[src/rtl/gpio_pkg.sv]
// Shared GPIO constants: pin count, IO register map and debounce defaults.
// Latency: n/a (constants and helper function only).
// Backpressure: n/a.
package gpio_pkg;

  localparam int GPIO_WIDTH = 32;

  // Memory-mapped IO register addresses used by the IO block.
  localparam logic [31:0] IO_ENABLE_ADDR = 32'hFFFFFFFF;
  localparam logic [31:0] IO_OUTPUT_ADDR = 32'hFFFFFFFD;
  localparam logic [31:0] IO_INPUT_ADDR  = 32'hFFFFFFFC;

  // Debounce defaults: sample tick every DB_PRESCALE_DEF clocks,
  // DB_SAMPLES_DEF equal samples to accept a new level.
  localparam int DB_PRESCALE_DEF = 1000;
  localparam int DB_SAMPLES_DEF  = 4;

  // Counter width for a 0..n-1 counter; never narrower than one bit.
  function automatic int cnt_width(input int n);
    return (n > 1) ? $clog2(n) : 1;
  endfunction

endpackage

[src/rtl/gpio_input_conditioner_if.sv]
// GPIO conditioner bus: raw pads, enable/clear controls, debounced level, flags, irq.
// Latency: n/a (wiring only).
// Backpressure: none; all signals are level/pulse, no handshake.
//   master : drives pad_in, enable_mask, edge_clr; observes IO_in, rise_flag, fall_flag, irq
//   slave  : the conditioner itself
interface gpio_input_conditioner_if
  import gpio_pkg::*;
#(
  parameter int WIDTH = GPIO_WIDTH
);
  logic [WIDTH-1:0] pad_in;
  logic [WIDTH-1:0] enable_mask;
  logic [WIDTH-1:0] edge_clr;
  logic [WIDTH-1:0] IO_in;
  logic [WIDTH-1:0] rise_flag;
  logic [WIDTH-1:0] fall_flag;
  logic             irq;

  modport master (
    output pad_in, enable_mask, edge_clr,
    input  IO_in, rise_flag, fall_flag, irq
  );

  modport slave (
    input  pad_in, enable_mask, edge_clr,
    output IO_in, rise_flag, fall_flag, irq
  );
endinterface

[src/rtl/gpio_debounce_bit.sv]
// One-pin synchroniser + tick-sampled history + debounced level.
// Latency: 2 sync flops, then level moves on the DB_SAMPLES-th equal tick sample.
// Backpressure: none.
//   clk, nrst : clock, async active-low reset
//   tick      : shared sample strobe from the prescaler
//   d         : raw asynchronous pad
//   level     : debounced level (registered)
//   rise/fall : level will go 0->1 / 1->0 at the coming clock edge
module gpio_debounce_bit
  import gpio_pkg::*;
#(
  parameter int DB_SAMPLES = DB_SAMPLES_DEF
) (
  input  logic clk,
  input  logic nrst,
  input  logic tick,
  input  logic d,
  output logic level,
  output logic rise,
  output logic fall
);

  logic                  r_s1;
  logic                  r_s2;
  // Only the newest DB_SAMPLES-1 samples are stored: together with the
  // current s2 they form the full DB_SAMPLES-wide window, and the oldest
  // bit would never be read again.
  logic [DB_SAMPLES-2:0] r_hist;
  logic                  r_level;

  logic [DB_SAMPLES-1:0] w_hist_nxt;
  logic                  w_all1;
  logic                  w_all0;

  assign w_hist_nxt = {r_hist, r_s2};
  assign w_all1     = &w_hist_nxt;
  assign w_all0     = ~|w_hist_nxt;

  // Edge events are decided from the new history, so the top can set its
  // flags in the same edge that the level changes.
  assign rise  = tick & w_all1 & ~r_level;
  assign fall  = tick & w_all0 &  r_level;
  assign level = r_level;

  always_ff @(posedge clk or negedge nrst) begin
    if (!nrst) begin
      r_s1    <= 1'b0;
      r_s2    <= 1'b0;
      r_hist  <= '0;
      r_level <= 1'b0;
    end else begin
      r_s1 <= d;
      r_s2 <= r_s1;
      if (tick) begin
        r_hist <= w_hist_nxt[DB_SAMPLES-2:0];
        if (rise)      r_level <= 1'b1;
        else if (fall) r_level <= 1'b0;
      end
    end
  end

endmodule

[src/rtl/gpio_input_conditioner.sv]
// GPIO input conditioner: sync + debounce every pad, sticky rise/fall flags, irq.
// Latency: pad step -> IO_in in 2+(DB_SAMPLES-1)*PRESCALE+1 .. 2+DB_SAMPLES*PRESCALE clks; irq +1.
// Backpressure: none; flags are sticky until write-1-to-clear on edge_clr.
//   clk, nrst : clock, async active-low reset
//   bus       : slave side of gpio_input_conditioner_if (pads, enable, clear, level, flags, irq)
module gpio_input_conditioner
  import gpio_pkg::*;
#(
  parameter int WIDTH      = GPIO_WIDTH,
  parameter int PRESCALE   = DB_PRESCALE_DEF,
  parameter int DB_SAMPLES = DB_SAMPLES_DEF
) (
  input  logic                      clk,
  input  logic                      nrst,
  gpio_input_conditioner_if.slave   bus
);

  localparam int CW = cnt_width(PRESCALE);

  logic [CW-1:0]    r_cnt;
  logic             w_tick;

  logic [WIDTH-1:0] w_level;
  logic [WIDTH-1:0] w_rise;
  logic [WIDTH-1:0] w_fall;

  logic [WIDTH-1:0] r_rise_flag;
  logic [WIDTH-1:0] r_fall_flag;
  logic             r_irq;

  // Shared prescaler: tick in the last count of each period. With
  // PRESCALE=1 the counter sits at 0 and tick is permanently high.
  assign w_tick = (r_cnt == CW'(PRESCALE - 1));

  always_ff @(posedge clk or negedge nrst) begin
    if (!nrst)       r_cnt <= '0;
    else if (w_tick) r_cnt <= '0;
    else             r_cnt <= r_cnt + 1'b1;
  end

  for (genvar g = 0; g < WIDTH; g++) begin : g_pin
    gpio_debounce_bit #(
      .DB_SAMPLES (DB_SAMPLES)
    ) u_db (
      .clk   (clk),
      .nrst  (nrst),
      .tick  (w_tick),
      .d     (bus.pad_in[g]),
      .level (w_level[g]),
      .rise  (w_rise[g]),
      .fall  (w_fall[g])
    );
  end

  // Set has priority over a simultaneous clear; a zero enable bit only
  // stops new sets and leaves an already-latched flag alone.
  always_ff @(posedge clk or negedge nrst) begin
    if (!nrst) begin
      r_rise_flag <= '0;
      r_fall_flag <= '0;
      r_irq       <= 1'b0;
    end else begin
      r_rise_flag <= (r_rise_flag & ~bus.edge_clr) | (w_rise & bus.enable_mask);
      r_fall_flag <= (r_fall_flag & ~bus.edge_clr) | (w_fall & bus.enable_mask);
      r_irq       <= |(r_rise_flag | r_fall_flag);
    end
  end

  assign bus.IO_in     = w_level;
  assign bus.rise_flag = r_rise_flag;
  assign bus.fall_flag = r_fall_flag;
  assign bus.irq       = r_irq;

endmodule

[src/flat_wrapper.sv]
// flat-port wrapper written by rule: the top's interface ports become plain ports
module gpio_input_conditioner_flat import gpio_pkg::*;
#(
  parameter int WIDTH      = GPIO_WIDTH,
  parameter int PRESCALE   = DB_PRESCALE_DEF,
  parameter int DB_SAMPLES = DB_SAMPLES_DEF
)
  (clk, nrst, bus_pad_in, bus_enable_mask, bus_edge_clr, bus_IO_in, bus_rise_flag, bus_fall_flag, bus_irq);
  gpio_input_conditioner_if #(.WIDTH(WIDTH)) bus_i ();
  input  logic clk;
  input  logic nrst;
  input wire logic [$bits(bus_i.pad_in)-1:0] bus_pad_in;
  input wire logic [$bits(bus_i.enable_mask)-1:0] bus_enable_mask;
  input wire logic [$bits(bus_i.edge_clr)-1:0] bus_edge_clr;
  output wire logic [$bits(bus_i.IO_in)-1:0] bus_IO_in;
  output wire logic [$bits(bus_i.rise_flag)-1:0] bus_rise_flag;
  output wire logic [$bits(bus_i.fall_flag)-1:0] bus_fall_flag;
  output wire logic [$bits(bus_i.irq)-1:0] bus_irq;
  assign bus_i.pad_in = bus_pad_in;
  assign bus_i.enable_mask = bus_enable_mask;
  assign bus_i.edge_clr = bus_edge_clr;
  assign bus_IO_in = bus_i.IO_in;
  assign bus_rise_flag = bus_i.rise_flag;
  assign bus_fall_flag = bus_i.fall_flag;
  assign bus_irq = bus_i.irq;
  gpio_input_conditioner #(.WIDTH(WIDTH), .PRESCALE(PRESCALE), .DB_SAMPLES(DB_SAMPLES)) u_core (.clk(clk), .nrst(nrst), .bus(bus_i));
endmodule
[config.mk]
export PLATFORM = asap7
export DESIGN_NAME = gpio_input_conditioner_flat
export DESIGN_NICKNAME = d
export VERILOG_FILES = /design/src/rtl/gpio_pkg.sv /design/src/rtl/gpio_input_conditioner_if.sv /design/src/rtl/gpio_debounce_bit.sv /design/src/rtl/gpio_input_conditioner.sv /design/src/flat_wrapper.sv
export SDC_FILE = /design/constraint.sdc
export NUM_CORES = 1
export LEC_CHECK = 0
export ABC_AREA = 1
export BUFFER_PORTS_ARGS = -buffer_cell BUFx2_ASAP7_75t_R
export CAP_MARGIN = 20
export CORE_UTILIZATION = 27
export CORNER = TC
export DETAILED_ROUTE_END_ITERATION = 6
export MAX_ROUTING_LAYER = M5
export REMOVE_ABC_BUFFERS = 1
export SLEW_MARGIN = 10
export SYNTH_ARGS = -nofsm -noshare
export SYNTH_HDL_FRONTEND = slang
export SYNTH_SLANG_ARGS = --single-unit
[constraint.sdc]
# times in ps, capacitances in fF
create_clock -name clk -period 595 [get_ports clk]
set_clock_uncertainty 15 [all_clocks]
set_input_delay 29.75 -clock clk [delete_from_list [all_inputs] [get_ports clk]]
set_output_delay 29.75 -clock clk [all_outputs]
set_load 3 [all_outputs]
# Yosys cells after proc, flatten, opt, wreduce, memory -nomap -nowiden
# Cells that the tools add are included.
[totals]
reg_bits = 267
input_bits = 98
output_inout_bits = 97
elab_cells = 528
[classes]
mux = 65
addsub = 1
n_reduce_logical = 161
bitwise_logic = 168
eq_ne = 1
[ops]
columns = ["operator", "count"]
rows = [
  ["$and A1 B1 Y1", 128],
  ["$and A32 B32 Y32", 4],
  ["$reduce_and A4 Y1", 32],
  ["$reduce_or A4 Y1", 32],
  ["$or A32 B32 Y32", 3],
  ["$mux W1", 64],
  ["$reduce_and A2 Y1", 32],
  ["$reduce_bool A2 Y1", 32],
  ["$logic_not A1 Y1", 32],
  ["$not A1 Y1", 32],
  ["$not A32 Y32", 1],
  ["$reduce_or A32 Y1", 1],
  ["$add A10 B1 Y10 const B", 1],
  ["$eq A10 B10 Y1 const B", 1],
  ["$mux W10", 1],
]

# Depth between registers and ports, before layout
[depth]
depth_word = 6
depth_mapped = 8
ltp_nobuf = 7

# Cells and area by module
# Synthesis repeated with hierarchy kept, for this count alone.
[unflattened]
hier_cells = 1137
hier_area_um2 = 190.765
[by_module_without_submodules]
columns = ["mod", "n_inst", "seq_area_each_um2", "cells_per_inst", "area_per_inst_um2"]
rows = [
  ["gpio_debounce_bit", 32, 2.274, 25, 4.359],
  ["gpio_input_conditioner", 1, 28.431, 337, 51.263],
]

# Worst setup path after synthesis
# Ideal clock, no wire load.
[synth_timing]
kind = "reg2reg"
from = "reg u_core.r_cnt[0]"
to = "reg u_core.g_pin[29].u_db.r_level"
arrival_ps = 260.5
setup_time_ps = 28.3
synth_period_minus_slack_ps = 303.8
required_ps = 551.7
setup_slack_ps = 291.2
path_stages_with_launch = 9
n_path_buf = 2
cell_sequence = "DFFASRHQNx1 -> NOR2x2 -> NAND2x2 -> NOR2x2 -> NAND2x2 -> BUFx3 -> BUFx4f -> NOR2x1 -> OAI21x1"
[synth_between]
elab_chain_cells = 5
elab_cells_between_ends = 8
cone_classes = "1 x eq/ne; 1 x mux; 4 x bitwise; 2 x reduce/logical"
[synth_rtl]
columns = ["item", "line", "source"]
rows = [
  ["from (decl)", "gpio_input_conditioner.sv:20", "logic [CW-1:0] r_cnt;"],
  ["from (signal assigned)", "gpio_input_conditioner.sv:38", "else r_cnt <= r_cnt + 1'b1;"],
  ["$eq A10 B10 Y1 *", "gpio_input_conditioner.sv:33", "assign w_tick = (r_cnt == CW'(PRESCALE - 1));"],
  ["$and A1 B1 Y1, on equally long branches (2 in a row)", "gpio_debounce_bit.sv:41, gpio_debounce_bit.sv:42", ""],
  ["$reduce_bool A2 Y1 (no line)", "n/a", ""],
  ["$reduce_and A2 Y1 (no line)", "n/a", ""],
  ["to (signal assigned)", "gpio_debounce_bit.sv:50", "r_level <= 1'b0;"],
  ["to (signal assigned)", "gpio_debounce_bit.sv:56", "if (rise) r_level <= 1'b1;"],
  ["to (signal assigned)", "gpio_debounce_bit.sv:57", "else if (fall) r_level <= 1'b0;"],
  ["to (decl)", "gpio_debounce_bit.sv:29", "logic r_level;"],
]
# Mark *: on every way between the ends. The rest lies on a longest branch, timed or not.
# A chain may end at the register's enable or synchronous reset.

# Worst setup path after layout
[layout_timing]
from = "reg u_core.r_cnt[0]"
to = "reg u_core.r_rise_flag[5] (netlist: u_core.bus.rise_flag[5])"
[layout_between]
elab_chain_cells = 5
[layout_rtl]
columns = ["item", "line", "source"]
rows = [
  ["$eq A10 B10 Y1", "gpio_input_conditioner.sv:33", ""],
  ["$and A1 B1 Y1 (2 in a row)", "gpio_debounce_bit.sv:41", "assign rise = tick & w_all1 & ~r_level;"],
  ["$and A32 B32 Y32", "gpio_input_conditioner.sv:63", "r_rise_flag <= (r_rise_flag & ~bus.edge_clr) | (w_rise & bus.enable_mask);"],
  ["$or A32 B32 Y32", "gpio_input_conditioner.sv:63", ""],
  ["to (signal assigned)", "gpio_input_conditioner.sv:63", ""],
  ["to (decl)", "gpio_input_conditioner.sv:27", "logic [WIDTH-1:0] r_rise_flag;"],
]
# Every way passes these cells.

==> flow_metrics.tcl <==
set metrics [dict create \
    measured_slew_at_the_worst_slew_check_pin_ps 250 \
    synth.yosys.seq_area_share 0.540 \
    dieHeight_um 28.3 \
    timing.final.hold_violations 10 \
    setup_viol 0 \
    cts_tree "done" \
    fmaxAchievable_mhz 2210 \
    netlist_area_um2 187 \
    most_used_cells_in_the_layout_excluding_fill_and_tap_cells "BUFx2_ASAP7_75t_R (621), INVx1_ASAP7_75t_R (298), DFFASRHQNx1_ASAP7_75t_R (267), TIEHIx1_ASAP7_75t_R (267), NAND2x1_ASAP7_75t_R (235)" \
    drt-total-wl_um 4250 \
    dieArea_um2 803 \
    m3_wire_length_um 2150 \
    io-pin-count 195 \
    first_drt_iteration_drcs 298 \
    syn_inst 1336 \
    cp-end-kind "register" \
    mostFrequentLayoutCell "BUFx2_ASAP7_75t_R" \
    instances_no_fill 2438 \
    final.setup.tns_ps 0 \
    placement.cell_area_um2 216 \
    timing.slew.headroom 0.219 \
    part_of_the_power_in_the_clock_network 0.493 \
    antenna-diode-count 0 \
    num_vias 13733 \
    critPathMaxFanout 31 \
    total_switching_power_mw 0.236 \
    portBuffers 194 \
    sw_ratio 0.287 \
    syn-mean-instance-area_um2 0.140 \
    groute.usage.overall 0.0828 \
    layout-drive-gt1-share 0.356 \
    setup_slack_after_placement_ps 178 \
    tritoncts.num_buffers 17 \
    dpl.hpwl_um 2860 \
    comb_power_share 0.108 \
    maxCapViolations 0 \
    finalNetCount 2285 \
    effective_utilization_at_floorplan 0.272 \
    leakagePower_nw 195 \
    synthesis.yosys.warnings 1 \
    finalCritPeriodShare 0.761 \
    wl_m4_um 312 \
    master_cell_of_the_clock_root_buffer "BUFx8_ASAP7_75t_R" \
    syn2layout_area_growth_pct 35.8 \
    clk_pin_slew_worst_paths_ps 16 \
    violations "negative hold slack" \
    cts_max_level 1 \
    power_per_cell_area_nw_per_um2 3240 \
    dp_cells 1984 \
    gr-total-overflow 0 \
    drc 0 \
    cp.arrival_ps 513 \
    grt_first_pass_wirelength_um 6680 \
    multi_input_area_um2 67.8 \
    yosys.cell_types.count 24 \
    min-delay-path-class "input pin to asynchronous set/reset pin" \
    outcome "finished with violations" \
    rrSetupSlack_ps 142 \
    vias_per_cell 5.63 \
    worst_setup_path_startpoint "u_core.r_cnt[0]$_DFF_PN0_" \
    power_report.internal_total_mw 0.587 \
    highest-signal-layer "M5" \
    crit-reg2reg-capture "u_core.bus.rise_flag[5]$_DFF_PN0_" \
    clock_sinks 267 \
    area.sequential_um2 101 \
    worst_skew_pair.late_latency_ps 88 \
    routabilityCongestion 0.589 \
    startpoint_type "register" \
    fill_cell_total_of_the_finished_layout 3251 \
    m2_length_um 1650 \
    core-area_um2 689 \
    grt_max_degree 88 \
    power.share.sequential 0.399 \
    rsz0062_at_grt "no" \
    layout.cell_area.non_filler_um2 254 \
    timing.final.max_slew_violations 0 \
    worst_ep_required_time_ps 655 \
    reg2reg_path_depth 9 \
    yosys_reg_bits 267 \
    post-route-min-period_ps 453 \
    drtAntennaViolNets 0 \
    hold_slack_ps -1.13 \
    r2r-start "u_core.r_cnt[0]$_DFF_PN0_" \
    final_critical_path_setup_slack_ps 142 \
    grt_pass1_vias 13304 \
    drt-pass1-iter-count 3 \
    power.ir.vdd_worst_mv 2.12 \
    routedWlPerCell_um 1.74 \
    die_x_um 28.3 \
    max-clock-path-buffers 3 \
    site_row_count 97 \
    critPathKind "register to register" \
]
==> stage by stage <==
stage / power [mW] / hold slack [ps] / utilization
after floorplan: 0.360 / -6.41 / -
after global placement: 0.385 / 20.1 / 0.314
after detailed placement: 0.385 / 20.3 / 0.314
after CTS: 0.831 / -40.3 / 0.366
after global routing: 0.854 / 1.85 / 0.369
final: 0.823 / -1.13 / 0.369
==> sequential cells by signal (all words and copies together) (netlist names) <==
register / count
u_core.g_pin.u_db.r_s1: 32
u_core.bus.irq: 1
u_core.g_pin.u_db.r_s2: 32
u_core.g_pin.u_db.r_hist: 96
u_core.bus.rise_flag: 32
u_core.r_cnt: 10
u_core.bus.fall_flag: 32
u_core.g_pin.u_db.level: 32
==> cell type report <==
type,instances,area share
Sequential cell,267,0.398
Multi-Input combinational cell,704,0.267
Timing Repair Buffer,631,0.185
Inverter,299,0.0515
Tie cell,267,0.0459
Tap cell,243,0.0279
Clock buffer,25,0.0245
Clock inverter,2,0.000688
==> worst max path at each step <==
| stage | cells after the start | to | slack (ps) |
|---|---|---|---|
| 2_1_floorplan | 6 | u_core.g_pin[0].u_db.level$_DFFE_PN0P_ | -382 |
| 3_3_place_gp | 7 | u_core.g_pin[2].u_db.level$_DFFE_PN0P_ | 188 |
| 3_5_place_dp | 8 | u_core.g_pin[8].u_db.level$_DFFE_PN0P_ | 178 |
| 4_1_cts | 9 | u_core.bus.rise_flag[5]$_DFF_PN0_ | 157 |
| 5_1_grt | 9 | u_core.bus.rise_flag[8]$_DFF_PN0_ | 128 |
| 6_report | 9 | u_core.bus.rise_flag[5]$_DFF_PN0_ | 142 |
==> power groups by stage <==
stage	clock network, mW	registers [mW]	logic (mW)
2_1_floorplan	0	0.336	0.0247
5_1_grt	0.431	0.328	0.0949
6_report	0.406	0.328	0.0892
3_5_place_dp	0	0.336	0.0491
3_3_place_gp	0	0.336	0.0490
4_1_cts	0.416	0.328	0.0857
==> routing by layer <==
| metal | vias up | track usage |
|---|---|---|
| M1 | 5423 | - |
| M2 | 7628 | 0.144 |
| M3 | 566 | 0.137 |
| M4 | 116 | 0.0159 |
| M5 | 0 | 0.0117 |
| M6 | 0 | - |
| M7 | - | - |
==> logic make-up after synthesis <==
group	after synthesis	share of synthesized area
and+or+nand+nor	467	0.224
buffers and inverters	364	0.0973
DFF	267	0.540
xor gates and xnor gates	3	0.00257
other	1	0.000233
AOI/OAI and AO/OA	234	0.136
==> cell usage after synthesis <==
cell                     instances  area, um2
NOR2x2_ASAP7_75t_R               2      0.292
INVx1_ASAP7_75t_R              298       13.0
INVx3_ASAP7_75t_R                1     0.0729
NAND2x2_ASAP7_75t_R              2      0.292
AND3x1_ASAP7_75t_R              34       2.97
BUFx3_ASAP7_75t_R               12       1.05
NOR3x1_ASAP7_75t_R               4      0.642
XOR2x2_ASAP7_75t_R               3      0.481
AND4x1_ASAP7_75t_R              32       3.27
OR2x2_ASAP7_75t_R                1     0.0875
DFFASRHQNx1_ASAP7_75t_R        267        101
AOI21x1_ASAP7_75t_R              4      0.467
BUFx2_ASAP7_75t_R               49       3.57
BUFx4f_ASAP7_75t_R               3      0.350
OR3x1_ASAP7_75t_R                2      0.175
BUFx6f_ASAP7_75t_R               1      0.146
AO21x1_ASAP7_75t_R              37       3.24
TIEHIx1_ASAP7_75t_R              1     0.0437
NOR2x1_ASAP7_75t_R              93       8.14
AND2x2_ASAP7_75t_R              61       5.34
NAND3x1_ASAP7_75t_R              1      0.160
OAI21x1_ASAP7_75t_R            140       16.3
OA21x2_ASAP7_75t_R              53       5.41
NAND2x1_ASAP7_75t_R            235       20.6
==> timing repair <==
| item | in CTS | in global routing |
|---|---|---|
| hold buffers | 404 | 22 |
| hold endpoints to repair | 180 | 8 |
| setup buffers | 0 | 0 |
| setup endpoints to repair | 0 | 0 |
==> critical path, cell delays in order (launching register included) <==
cell,delay (ps)
DFFASRHQNx1_ASAP7_75t_R,81
NOR2x2_ASAP7_75t_R,24
NAND2x2_ASAP7_75t_R,25
NOR2x2_ASAP7_75t_R,21
NAND2x2_ASAP7_75t_R,48
INVx3_ASAP7_75t_R,71
BUFx3_ASAP7_75t_R,61
NAND2x1_ASAP7_75t_R,33
OAI21x1_ASAP7_75t_R,13
BUFx2_ASAP7_75t_R,20
No activity file was read; power rests on OpenSTA's default activity.
